<file path="config.mk">
export PLATFORM = ihp-sg13g2
export DESIGN_NAME = infra_reset_sequencer
export DESIGN_NICKNAME = d
export VERILOG_FILES = /design/src/rtl/infra_reset_sequencer.sv
export SDC_FILE = /design/constraint.sdc
export NUM_CORES = 1
export LEC_CHECK = 0
export BUFFER_PORTS_ARGS = -buffer_cell sg13g2_buf_4
export CAP_MARGIN = 0
export CELL_PAD_IN_SITES_DETAIL_PLACEMENT = 1
export CELL_PAD_IN_SITES_GLOBAL_PLACEMENT = 1
export CORE_UTILIZATION = 51
export DETAILED_ROUTE_END_ITERATION = 10
export PLACE_DENSITY = 0.87
export SLEW_MARGIN = 30
export SYNTH_ARGS = -nofsm -noshare
export SYNTH_HDL_FRONTEND = slang
export SYNTH_SLANG_ARGS = --single-unit
export TNS_END_PERCENT = 5
</file>
<file path="constraint.sdc">
create_clock -name sys_clk -period 2.5 [get_ports sys_clk]
set_input_delay 0.125 -clock sys_clk [delete_from_list [all_inputs] [get_ports sys_clk]]
set_output_delay 0.125 -clock sys_clk [all_outputs]
set_load 0.05 [all_outputs]
</file>
<file path="src/rtl/infra_reset_sequencer.sv">
// Power-up reset sequencer: pulses MMCM reset, waits for a stable lock, pulses
// IDELAYCTRL reset, waits for RDY, then releases the downstream domain reset.
module infra_reset_sequencer #(
    parameter int RST_HOLD      = 16,
    parameter int LOCK_WAIT     = 65536,
    parameter int STABLE_CYCLES = 1024,
    parameter int IDLY_TIMEOUT  = 4096,
    parameter int MAX_RETRY     = 3,
    parameter int CNT_W         = 20
) (
    input  logic       sys_clk,
    input  logic       sys_rst_n,
    input  logic       mmcm_locked,
    input  logic       idelay_rdy,
    input  logic       soft_rst_req,
    output logic       mmcm_rst,
    output logic       idelay_rst,
    output logic       sys_rst,
    output logic       rst_done,
    output logic       fault,
    output logic [3:0] retry_count,
    output logic [2:0] state
);

    typedef enum logic [2:0] {
        S_MMCM_RST  = 3'd0,
        S_WAIT_LOCK = 3'd1,
        S_STABLE    = 3'd2,
        S_IDLY_RST  = 3'd3,
        S_WAIT_IDLY = 3'd4,
        S_RUN       = 3'd5,
        S_FAULT     = 3'd6
    } state_t;

    localparam logic [CNT_W-1:0] HOLD_LAST   = CNT_W'(RST_HOLD - 1);
    localparam logic [CNT_W-1:0] LOCK_LAST   = CNT_W'(LOCK_WAIT - 1);
    localparam logic [CNT_W-1:0] STABLE_LAST = CNT_W'(STABLE_CYCLES - 1);
    localparam logic [CNT_W-1:0] IDLY_LAST   = CNT_W'(IDLY_TIMEOUT - 1);
    localparam logic [3:0]       RETRY_LIM   = 4'(MAX_RETRY);

    state_t           cur_state;
    state_t           nxt_state;
    logic [CNT_W-1:0] cnt;
    logic [3:0]       retry_nxt;
    logic             cnt_clr;
    logic [1:0]       lock_sync;
    logic [1:0]       rdy_sync;
    logic             lock_s;
    logic             rdy_s;

    // Both status inputs come from other clocking contexts; only the
    // second flop of each chain is allowed to steer the FSM.
    always_ff @(posedge sys_clk or negedge sys_rst_n) begin
        if (!sys_rst_n) begin
            lock_sync <= 2'b00;
            rdy_sync  <= 2'b00;
        end else begin
            lock_sync <= {lock_sync[0], mmcm_locked};
            rdy_sync  <= {rdy_sync[0], idelay_rdy};
        end
    end

    assign lock_s = lock_sync[1];
    assign rdy_s  = rdy_sync[1];
    assign state  = cur_state;

    always_comb begin
        nxt_state = cur_state;
        retry_nxt = retry_count;
        if (soft_rst_req) begin
            nxt_state = S_MMCM_RST;
            retry_nxt = 4'd0;
        end else begin
            case (cur_state)
                S_MMCM_RST: begin
                    if (cnt == HOLD_LAST) nxt_state = S_WAIT_LOCK;
                end
                S_WAIT_LOCK: begin
                    if (lock_s) begin
                        nxt_state = S_STABLE;
                    end else if (cnt == LOCK_LAST) begin
                        retry_nxt = (retry_count == 4'd15) ? 4'd15 : retry_count + 4'd1;
                        nxt_state = (retry_nxt == RETRY_LIM) ? S_FAULT : S_MMCM_RST;
                    end
                end
                S_STABLE: begin
                    if (!lock_s)                 nxt_state = S_WAIT_LOCK;
                    else if (cnt == STABLE_LAST) nxt_state = S_IDLY_RST;
                end
                S_IDLY_RST: begin
                    if (!lock_s)               nxt_state = S_MMCM_RST;
                    else if (cnt == HOLD_LAST) nxt_state = S_WAIT_IDLY;
                end
                S_WAIT_IDLY: begin
                    // Lock loss wins over a coincident IDELAY timeout.
                    if (!lock_s)               nxt_state = S_MMCM_RST;
                    else if (rdy_s)            nxt_state = S_RUN;
                    else if (cnt == IDLY_LAST) nxt_state = S_FAULT;
                end
                S_RUN: begin
                    if (!lock_s) nxt_state = S_MMCM_RST;
                end
                S_FAULT: nxt_state = S_FAULT;
                default: nxt_state = S_MMCM_RST;
            endcase
        end
        cnt_clr = soft_rst_req || (nxt_state != cur_state);
    end

    // Outputs decode the next state so they change in the same edge as state.
    always_ff @(posedge sys_clk or negedge sys_rst_n) begin
        if (!sys_rst_n) begin
            cur_state   <= S_MMCM_RST;
            cnt         <= '0;
            retry_count <= 4'd0;
            mmcm_rst    <= 1'b1;
            idelay_rst  <= 1'b0;
            sys_rst     <= 1'b1;
            rst_done    <= 1'b0;
            fault       <= 1'b0;
        end else begin
            cur_state   <= nxt_state;
            retry_count <= retry_nxt;
            if (cnt_clr)         cnt <= '0;
            else if (cnt != '1)  cnt <= cnt + 1'b1;
            mmcm_rst    <= (nxt_state == S_MMCM_RST);
            idelay_rst  <= (nxt_state == S_IDLY_RST);
            sys_rst     <= (nxt_state != S_RUN);
            rst_done    <= (nxt_state == S_RUN);
            fault       <= (nxt_state == S_FAULT);
        end
    end

endmodule
</file>
**Word level (Yosys, flattened, before mapping)**

Index checks and enable logic that the tools add are counted.

- Add/sub/neg operators: 2
- Equality and inequality tests: 19
- Muxes and demuxes: 21
- Reduce and logical (&&, ||, !) cells: 7

Operator list:

| kind | count |
|---|---|
| $mux W20 | 2 |
| $mux W3 | 13 |
| $pmux W3 S7 | 1 |
| $add A20 B1 Y20 const B | 1 |
| $eq A20 B10 Y1 const B | 1 |
| $eq A20 B12 Y1 const B | 1 |
| $eq A20 B16 Y1 const B | 1 |
| $eq A20 B4 Y1 const B | 1 |
| $mux W4 | 5 |
| $ne A20 B20 Y1 const B | 1 |
| $eq A3 B3 Y1 const B | 5 |
| $eq A3 B2 Y1 const B | 3 |
| $logic_not A3 Y1 | 2 |
| $reduce_bool A2 Y1 | 3 |
| $add A4 B1 Y4 const B | 1 |
| $eq A4 B2 Y1 const B | 1 |
| $eq A4 B4 Y1 const B | 1 |
| $eq A3 B1 Y1 const B | 1 |
| $ne A3 B3 Y1 | 1 |
| $ne A3 B3 Y1 const B | 1 |
| $reduce_and A3 Y1 | 1 |
| $ne A2 B2 Y1 const B | 1 |
| $logic_or A1 B1 Y1 | 1 |

- Bits in registers: 36
- Input bits: 5
- Output and inout port bits: 12
- Word-level logic and storage cells: 59

**Depth between registers and ports, before layout**

Gate-level depths: netlist of the first run.

- Depth after elaboration: 11
- Gate-level depth with buffers: 8
- Depth with buffers taken out: 6

**Worst setup path before layout of the first run**

No wires, ideal clock.

- Path type: reg-to-reg
- From: register cur_state[0], in the netlist state[0]
- To: register cnt[15]
- Library setup time: 0.126 ns
- Data arrival time: 1.248 ns
- Required time: 2.374 ns
- Path slack: 1.126 ns
- Cell stages (with the launch flop): 8
- Path buffers: 1
- Clock period less this slack: 1.374 ns
- Path through: dfrbpq_1 nor2b_1 and3_1 a221oi_1 nand3b_1 mux2_1 buf_4 nor3_2

- Cells in the longest elaborated chain, start to end: 8
- Elaborated cells between the ends (all ways): 24
- Those cells by class: eq/ne: 7; mux: 14; reduce/logical: 3

Ends and longest elaborated chain:

| what | RTL line | text |
|---|---|---|
| start, declared | 41 | `state_t cur_state;` |
| start signal, assigned | 122 | `cur_state <= nxt_state;` |
| $mux W3 | 98 | `else if (cnt == IDLY_LAST) nxt_state = S_FAULT;` |
| $mux W3 | 97 | `else if (rdy_s) nxt_state = S_RUN;` |
| $mux W3 | 96 | `if (!lock_s) nxt_state = S_MMCM_RST;` |
| $pmux W3 S7 | 74 | `case (cur_state)` |
| $mux W3 | 70 | `if (soft_rst_req) begin` |
| $ne A3 B3 Y1 (*) | 107 | `cnt_clr = soft_rst_req \|\| (nxt_state != cur_state);` |
| $logic_or A1 B1 Y1 (*) | 107 |  |
| $mux W20 or $reduce_bool A2 Y1 (tied branches) | -- |  |
| end signal, assigned | 125 | `else if (cnt != '1) cnt <= cnt + 1'b1;` |
| end, declared | 43 | `logic [CNT_W-1:0] cnt;` |

Mark *: on every way between the ends. The rest lies on a longest branch, timed or not.
A chain may end at the register's enable or synchronous reset.

**Worst setup path after layout of the first run**

- From: register cnt[7]
- To: register cnt[2]

- Cells in the longest elaborated chain, start to end: 9
- Elaborated cells between the ends (all ways): 21
- Those cells by class: eq/ne: 6; mux: 13; reduce/logical: 2

Ends and longest elaborated chain:

| what | RTL line |
|---|---|
| $eq A20 B12 Y1 | 98 |
| $mux W3 | 98 |
| $mux W3 | 97 |
| $mux W3 | 96 |
| $pmux W3 S7 | 74 |
| $mux W3 | 70 |
| $ne A3 B3 Y1 | 107 |
| $logic_or A1 B1 Y1 | 107 |
| $mux W20 or $reduce_bool A2 Y1 (tied branches) | -- |

Parallel ways exist; a longest one is shown, timed or not.

==> metrics, run 1 <==
cell area power density 276 nW/um^2; final setup fails 0; largest net degree at the start of global routing 9; R2R Setup Slk 0.61 ns; Metal3 Wirelength 2530 um; warnings from Yosys 1; VDD IR max 0.00174 V; Syn Nets 209; Vias about 1,600; Core Box Area between 6000 and 7000 um^2; CTS clk-pin slew, worst paths 0.04 ns; I/O Buffers 16; Seq cells post-synth 36; RSZ-0062 raised after global routing no; fin worst setup slack 0.613 ns; post-route insts no fill around 240; worst path arrival time ~2 ns; Placer Congestion 0.502; Post-CTS Setup Inserts 0; TritonCTS clock tree done; number of remaining DRC errors 0; startpoint types register; hold crit path type in2reg; Slew Viols, Final 0; Post-Route WL 6370 um; setup tns final 0 ns; final critical-path required period 1.89 ns; CTS H-Tree Depth 3; worst rel slew slack between 80 and 90%; Tapcell Cnt 0; Top Ports 17; pins over their fanout limit 0; post-layout util 60.3%; Root Driver buf_4; Placement Setup Slack 0.616 ns; hold_buf cts 2; Tightest Pin Transition 0.376 ns; Final Cell Area 3930 um^2; initial antenna violation count 0; # rows 21; Metal4 wire length 187 um; GRT Util Overall 6.98%; WL per Instance 26.3 um; die extent in x 118 um; Cell variety after synth 30; post-DP HPWL 4790 um; Post-Synthesis Cells 204; DIE HEIGHT 118 um; Area after DPL between 3000 and 4000 um^2; CP Capture Type register; clock sinks 36; post-synthesis average cell area 17.1 um^2; skew final 0.00730 ns; status completed; Routed Metal2 length 3660 um; sequential share of the synthesized area ~51%; Crit Path Max Fanout 8; Worst Path Required around 2.6 ns; Max Clk Rate 530 MHz; share of cells above drive strength 1 13.6%; CTS-repair resized insts 0; Initial Util 53.4%; via-per-instance ratio 6.59; area grow syn2layout 13.0%; max cap viols 0; Worst-Skew Late Latency 0.22 ns; # nets final 245; total iterations of the first detailed-routing run 4; Detail Route Antenna Nets 0; antenna cells 0; final hold vios 0; Setup CP Type reg2reg; total CTS buffers 9; placed cells 227; CTS max path bufs 2; drt initial violations 108; first-pass GRT wire length approximately 11,000 um; vias in the first global route 1,704; Pleak 158 nW; fin crit share 75.5%; die footprint 13,800 um^2; Mapped Area ~3500 um^2; gr ovfl total 0; Top FF cell, synth dfrbpq_1
## cell usage in the layout, fill, tap and decap left out, types with 3 or more instances in the layout
cell type   n
buf_4      25
dfrbpq_1   36
and2_1      6
nor2b_1     9
nor3_1      4
or2_1       3
xor2_1     11
nand2_1    12
nand3_1    12
mux2_1      4
nor4_1      8
and3_1      8
and4_1      6
nand4_1     9
inv_1      12
a21oi_1    10
nor2_1     30
buf_1      12
nor3_2      5
o21ai_1     3
xnor2_1     3
## metal layers
layer	global-route usage, %	part of all wire, %
Metal2	18.7	57
Metal3	9.94	40
Metal4	0.482	2.9
Metal5	0	0
## sequential cells by signal, summed over array words and instances (netlist names)
name	cells
idelay_rst	1
mmcm_rst	1
fault	1
lock_sync	2
cnt	20
rdy_sync	2
rst_done	1
sys_rst	1
retry_count	4
state	3
## cell usage after synthesis (2+ instances only)
cell type / number / share of area [%]
and3_1: 8 / 2.9
nor2b_1: 9 / 2.3
xnor2_1: 3 / 1.3
or2_1: 3 / 0.78
nor3_2: 5 / 2.3
inv_1: 8 / 1.3
nand2b_1: 2 / 0.52
and2_1: 6 / 1.6
o21ai_1: 3 / 0.78
dfrbpq_1: 36 / 51
nand3b_1: 2 / 0.73
nand2_1: 12 / 2.5
nor2_1: 30 / 6.3
and4_1: 6 / 2.5
buf_4: 2 / 0.83
nor3_1: 4 / 1.0
nand3_1: 12 / 3.1
nor4_1: 8 / 2.5
xor2_1: 11 / 4.6
nand4_1: 9 / 2.8
a21oi_1: 10 / 2.6
mux2_1: 4 / 2.1
a221oi_1: 2 / 0.83
buf_1: 3 / 0.63
## per-stage QoR
step | hold WS [ns] | total power, W
2_1_floorplan | 0.157 | 0.000807
3_3_place_gp | 0.185 | 0.000820
3_5_place_dp | 0.191 | 0.000822
4_1_cts | 0.0337 | 0.00109
5_1_grt | 0.0276 | 0.00112
6_report | 0.0429 | 0.00109
## area by class of cell
cell class | instances | area (um^2)
fillers | 414 | 2580
flip-flops and latches | 36 | 1760
multi-input cells | 155 | 1620
repair buffers | 30 | 352
clock buffers | 9 | 131
inverters | 8 | 43.5
clock inverters | 4 | 21.8
## worst paths after layout
check / from / end / depth (start not counted)
worst max register to register: cnt[7]$_DFFE_PN0P_ / cnt[2]$_DFFE_PN0P_ / 8
worst min register to register: rdy_sync[0]$_DFF_PN0_ / rdy_sync[1]$_DFF_PN0_ / 0
max in group asynchronous: sys_rst_n / cnt[5]$_DFFE_PN0P_ / 3
worst max-delay path: cnt[7]$_DFFE_PN0P_ / cnt[2]$_DFFE_PN0P_ / 8
min in group asynchronous: sys_rst_n / cnt[10]$_DFFE_PN0P_ / 1
worst min-delay path: soft_rst_req / retry_count[3]$_DFFE_PN0P_ / 2
## worst max-delay path, cell delays in order (launching register included)
cell	delay (ns)
dfrbpq_1	0.23
nand4_1	0.24
nor3_2	0.29
a21oi_2	0.14
nand3b_1	0.14
mux2_1	0.26
buf_1	0.21
buf_1	0.19
nor2_1	0.07
## power breakdown
part,internal (W),switching (W)
clock network,0.000137,0.000135
registers,0.000783,0.00000402
logic,0.0000111,0.0000167
## logic make-up after synthesis
| kind of cell | after synthesis | synth area share [%] |
|---|---|---|
| compound gates | 17 | 4.95 |
| mux | 4 | 2.09 |
| simple gates | 120 | 33.7 |
| buf+inv | 13 | 2.71 |
| xor+xnor | 14 | 5.84 |
| flops | 36 | 50.7 |
(Power assumes the default switching activity.)
==> inputs of run 2 (changes only) <==
Settings changed: CORE_UTILIZATION 51 to 43, PLACE_DENSITY 0.87 to 0.78.
Clock period 2.5 ns to 1.55 ns, I/O delays scaled along.
==> run 2 against run 1 <==
Power increased by 62%; cell count increased by 6.2%; largest cell class unchanged; largest power group unchanged; clock power increased by 64%; global-route usage decreased by 0.66 points; routed wire length increased by 4.2%; register-to-register slack got worse by 0.54 ns; critical path depth unchanged; via count increased by 2.2%; die area increased by 13%; sequential share of layout area decreased by 1.8 points; utilization decreased by 7.5 points; highest routed layer unchanged; worst setup slack got worse by 0.54 ns.
==> metrics, run 2 (synthesis results as in run 1) <==
number of remaining DRC errors 0 (unchanged); Max Clk Rate 676 MHz (+28%); via-per-instance ratio 6.34 (-3.8%); largest net degree at the start of global routing 9 (unchanged); # nets final 260 (+6.1%); Critical Path, Cell by Cell nand4_1 > buf_4 > nor3_2 > buf_1 > and3_1 > and2_1 > and4_1 > nor3_2; die extent in x 125 um (+6.3%); Root Driver buf_4; initial antenna violation count 0 (unchanged); total iterations of the first detailed-routing run 4 (unchanged); R2R Setup Slk 0.07 ns (-0.54 ns); CTS clk-pin slew, worst paths 0.04 ns (about the same); Tapcell Cnt 0 (unchanged); placed cells 238 (+4.8%); drt initial violations 59 (-45%); CP bufs+invs 2 (unchanged); Slowest cell on crit path dfrbpq_1; WL per Instance 25.8 um (-1.9%); VDD IR max 0.00248 V (+43%); TritonCTS clock tree done; most frequent cells in the layout dfrbpq_1, nor2_1, buf_4; area grow syn2layout 17.8%; grt Metal4 use 0% (-0.48 points); total CTS buffers 9 (unchanged); pins over their fanout limit 0 (unchanged); max reg flops 20 (unchanged); Critical path origin cnt[6]$_DFFE_PN0P_; first-pass GRT wire length 11,000 um (+1.8%); max cap viols 0 (unchanged); # rows 23 (+9.5%); Top Ports 17 (unchanged); share of cells above drive strength 1 16.3% (+2.7 points); CTS H-Tree Depth 3 (unchanged); clock sinks 36 (unchanged); Core Box Area 7760 um^2 (+19%); Detail Route Antenna Nets 0 (unchanged); CP peak stage delay 0.24 ns (-0.05 ns); final setup fails 0 (unchanged); post-route insts no fill 257 (+6.2%); antenna cells 0 (unchanged); Worst Reg-to-Reg Cells 8 (unchanged); Setup CP Type reg2reg; gr ovfl total 0 (unchanged); setup tns final 0 ns (unchanged); fin crit share 95.4% (+20 points); Pleak 224 nW (+41%); grt Metal3 use 9.45% (-0.49 points); Worst Path Required 1.67 ns (-0.93 ns); worst rel slew slack 86.7% (+1.7 points); largest reg by FF count cnt; post-DP HPWL 4970 um (+3.7%); CP Capture Type register; FF-to-FF Start cnt[6]$_DFFE_PN0P_; cell family with the largest share of critical-path delay simple AND/OR/NAND/NOR gates; GRT busiest layer Metal2; status completed; I/O Buffers 16 (unchanged); Slew Viols, Final 0 (unchanged); Placer Congestion 0.461 (-8.2%); startpoint types register; RSZ-0062 raised after global routing yes; commonest non-fill, non-tap cell in the layout dfrbpq_1; die footprint 15,600 um^2 (+13%); Initial Util 44.8% (-8.6 points); Tightest Pin Transition 0.333 ns (-0.0424 ns); fin worst setup slack 0.0714 ns (-0.541 ns); most used cell, CP nor3_2; DIE HEIGHT 125 um (+6.3%); Placement Setup Slack -0.00394 ns (-0.619 ns); skew final 0.00640 ns (-0.000899 ns); Crit Path Max Fanout 6 (-2); cell area power density 430 nW/um^2 (+56%); Vias 1,629 (+2.2%); total power 0.00176 W (+62%); Worst-Skew Late Latency 0.23 ns (about the same); vias in the first global route 1,741 (+2.2%); reg2reg end cnt[18]$_DFFE_PN0P_; Metal2 Track Usage GR 16.8% (-1.9 points); worst path arrival time 1.59 ns (-0.40 ns); GRT Util Overall 6.32% (-0.66 points); CTS max path bufs 2 (unchanged); final critical-path required period 1.48 ns (-0.409 ns); final hold vios 0 (unchanged); Post-Route WL 6640 um (+4.2%); hold crit path type in2async
==> run 2: cell count changes in the layout (fill, tap and decap cells not counted), sizes merged <==
cell / change
dlygate4sd3: +1
buf: +14
==> run 2: routing by layer <==
metal	routed length [um]	vias to the layer above
Metal4	89	0
Metal1	-	853
Metal3	2790	24
Metal5	0	-
Metal2	3760	752
==> run 2: area by class of cell <==
| class | instances | area [um^2] |
|---|---|---|
| fill | 526 | 3660 |
| sequential | 36 | 1760 |
| multi-input combinational | 155 | 1640 |
| timing repair buffer | 45 | 495 |
| clock buffer | 9 | 131 |
| inverter | 8 | 43.5 |
| clock inverter | 4 | 21.8 |
==> run 2: power by group <==
part	switching (W)	total, W	internal (W)
combinational	0.0000287	0.0000503	0.0000216
clock	0.000223	0.000444	0.000220
sequential	0.00000614	0.00127	0.00126
==> run 2: repair_timing <==
action / 4_1_cts / 5_1_grt
setup buffers: 1 / 2
hold buffers: 3 / 0
setup endpoints to repair: 11 / 24
pin swaps: 1 / 4
gates resized for setup: 0 / 7
endpoints found under the hold margin: 4 / 0
==> run 2: stage by stage <==
stage | utilization (%) | hold slack [ns] | area [um^2]
after floorplan | - | 0.110 | 3480
after global placement | 49.3 | 0.170 | 3830
after detailed placement | 49.3 | 0.170 | 3830
after CTS | 52.0 | 0.0431 | 4040
after global routing | 52.8 | 0.0276 | 4100
final | 52.8 | 0.0449 | 4100
==> run 2: worst max-delay path by stage <==
stage | to | slack [ns] | cells after the start
6_report | cnt[18]$_DFFE_PN0P_ | 0.07 | 8
5_1_grt | cnt[18]$_DFFE_PN0P_ | -0.02 | 8
4_1_cts | rst_done$_DFF_PN0_ | 0.01 | 6
3_5_place_dp | cnt[10]$_DFFE_PN0P_ | -0.004 | 7
3_3_place_gp | cnt[18]$_DFFE_PN0P_ | 0.06 | 7
2_1_floorplan | cnt[15]$_DFFE_PN0P_ | 0.18 | 7
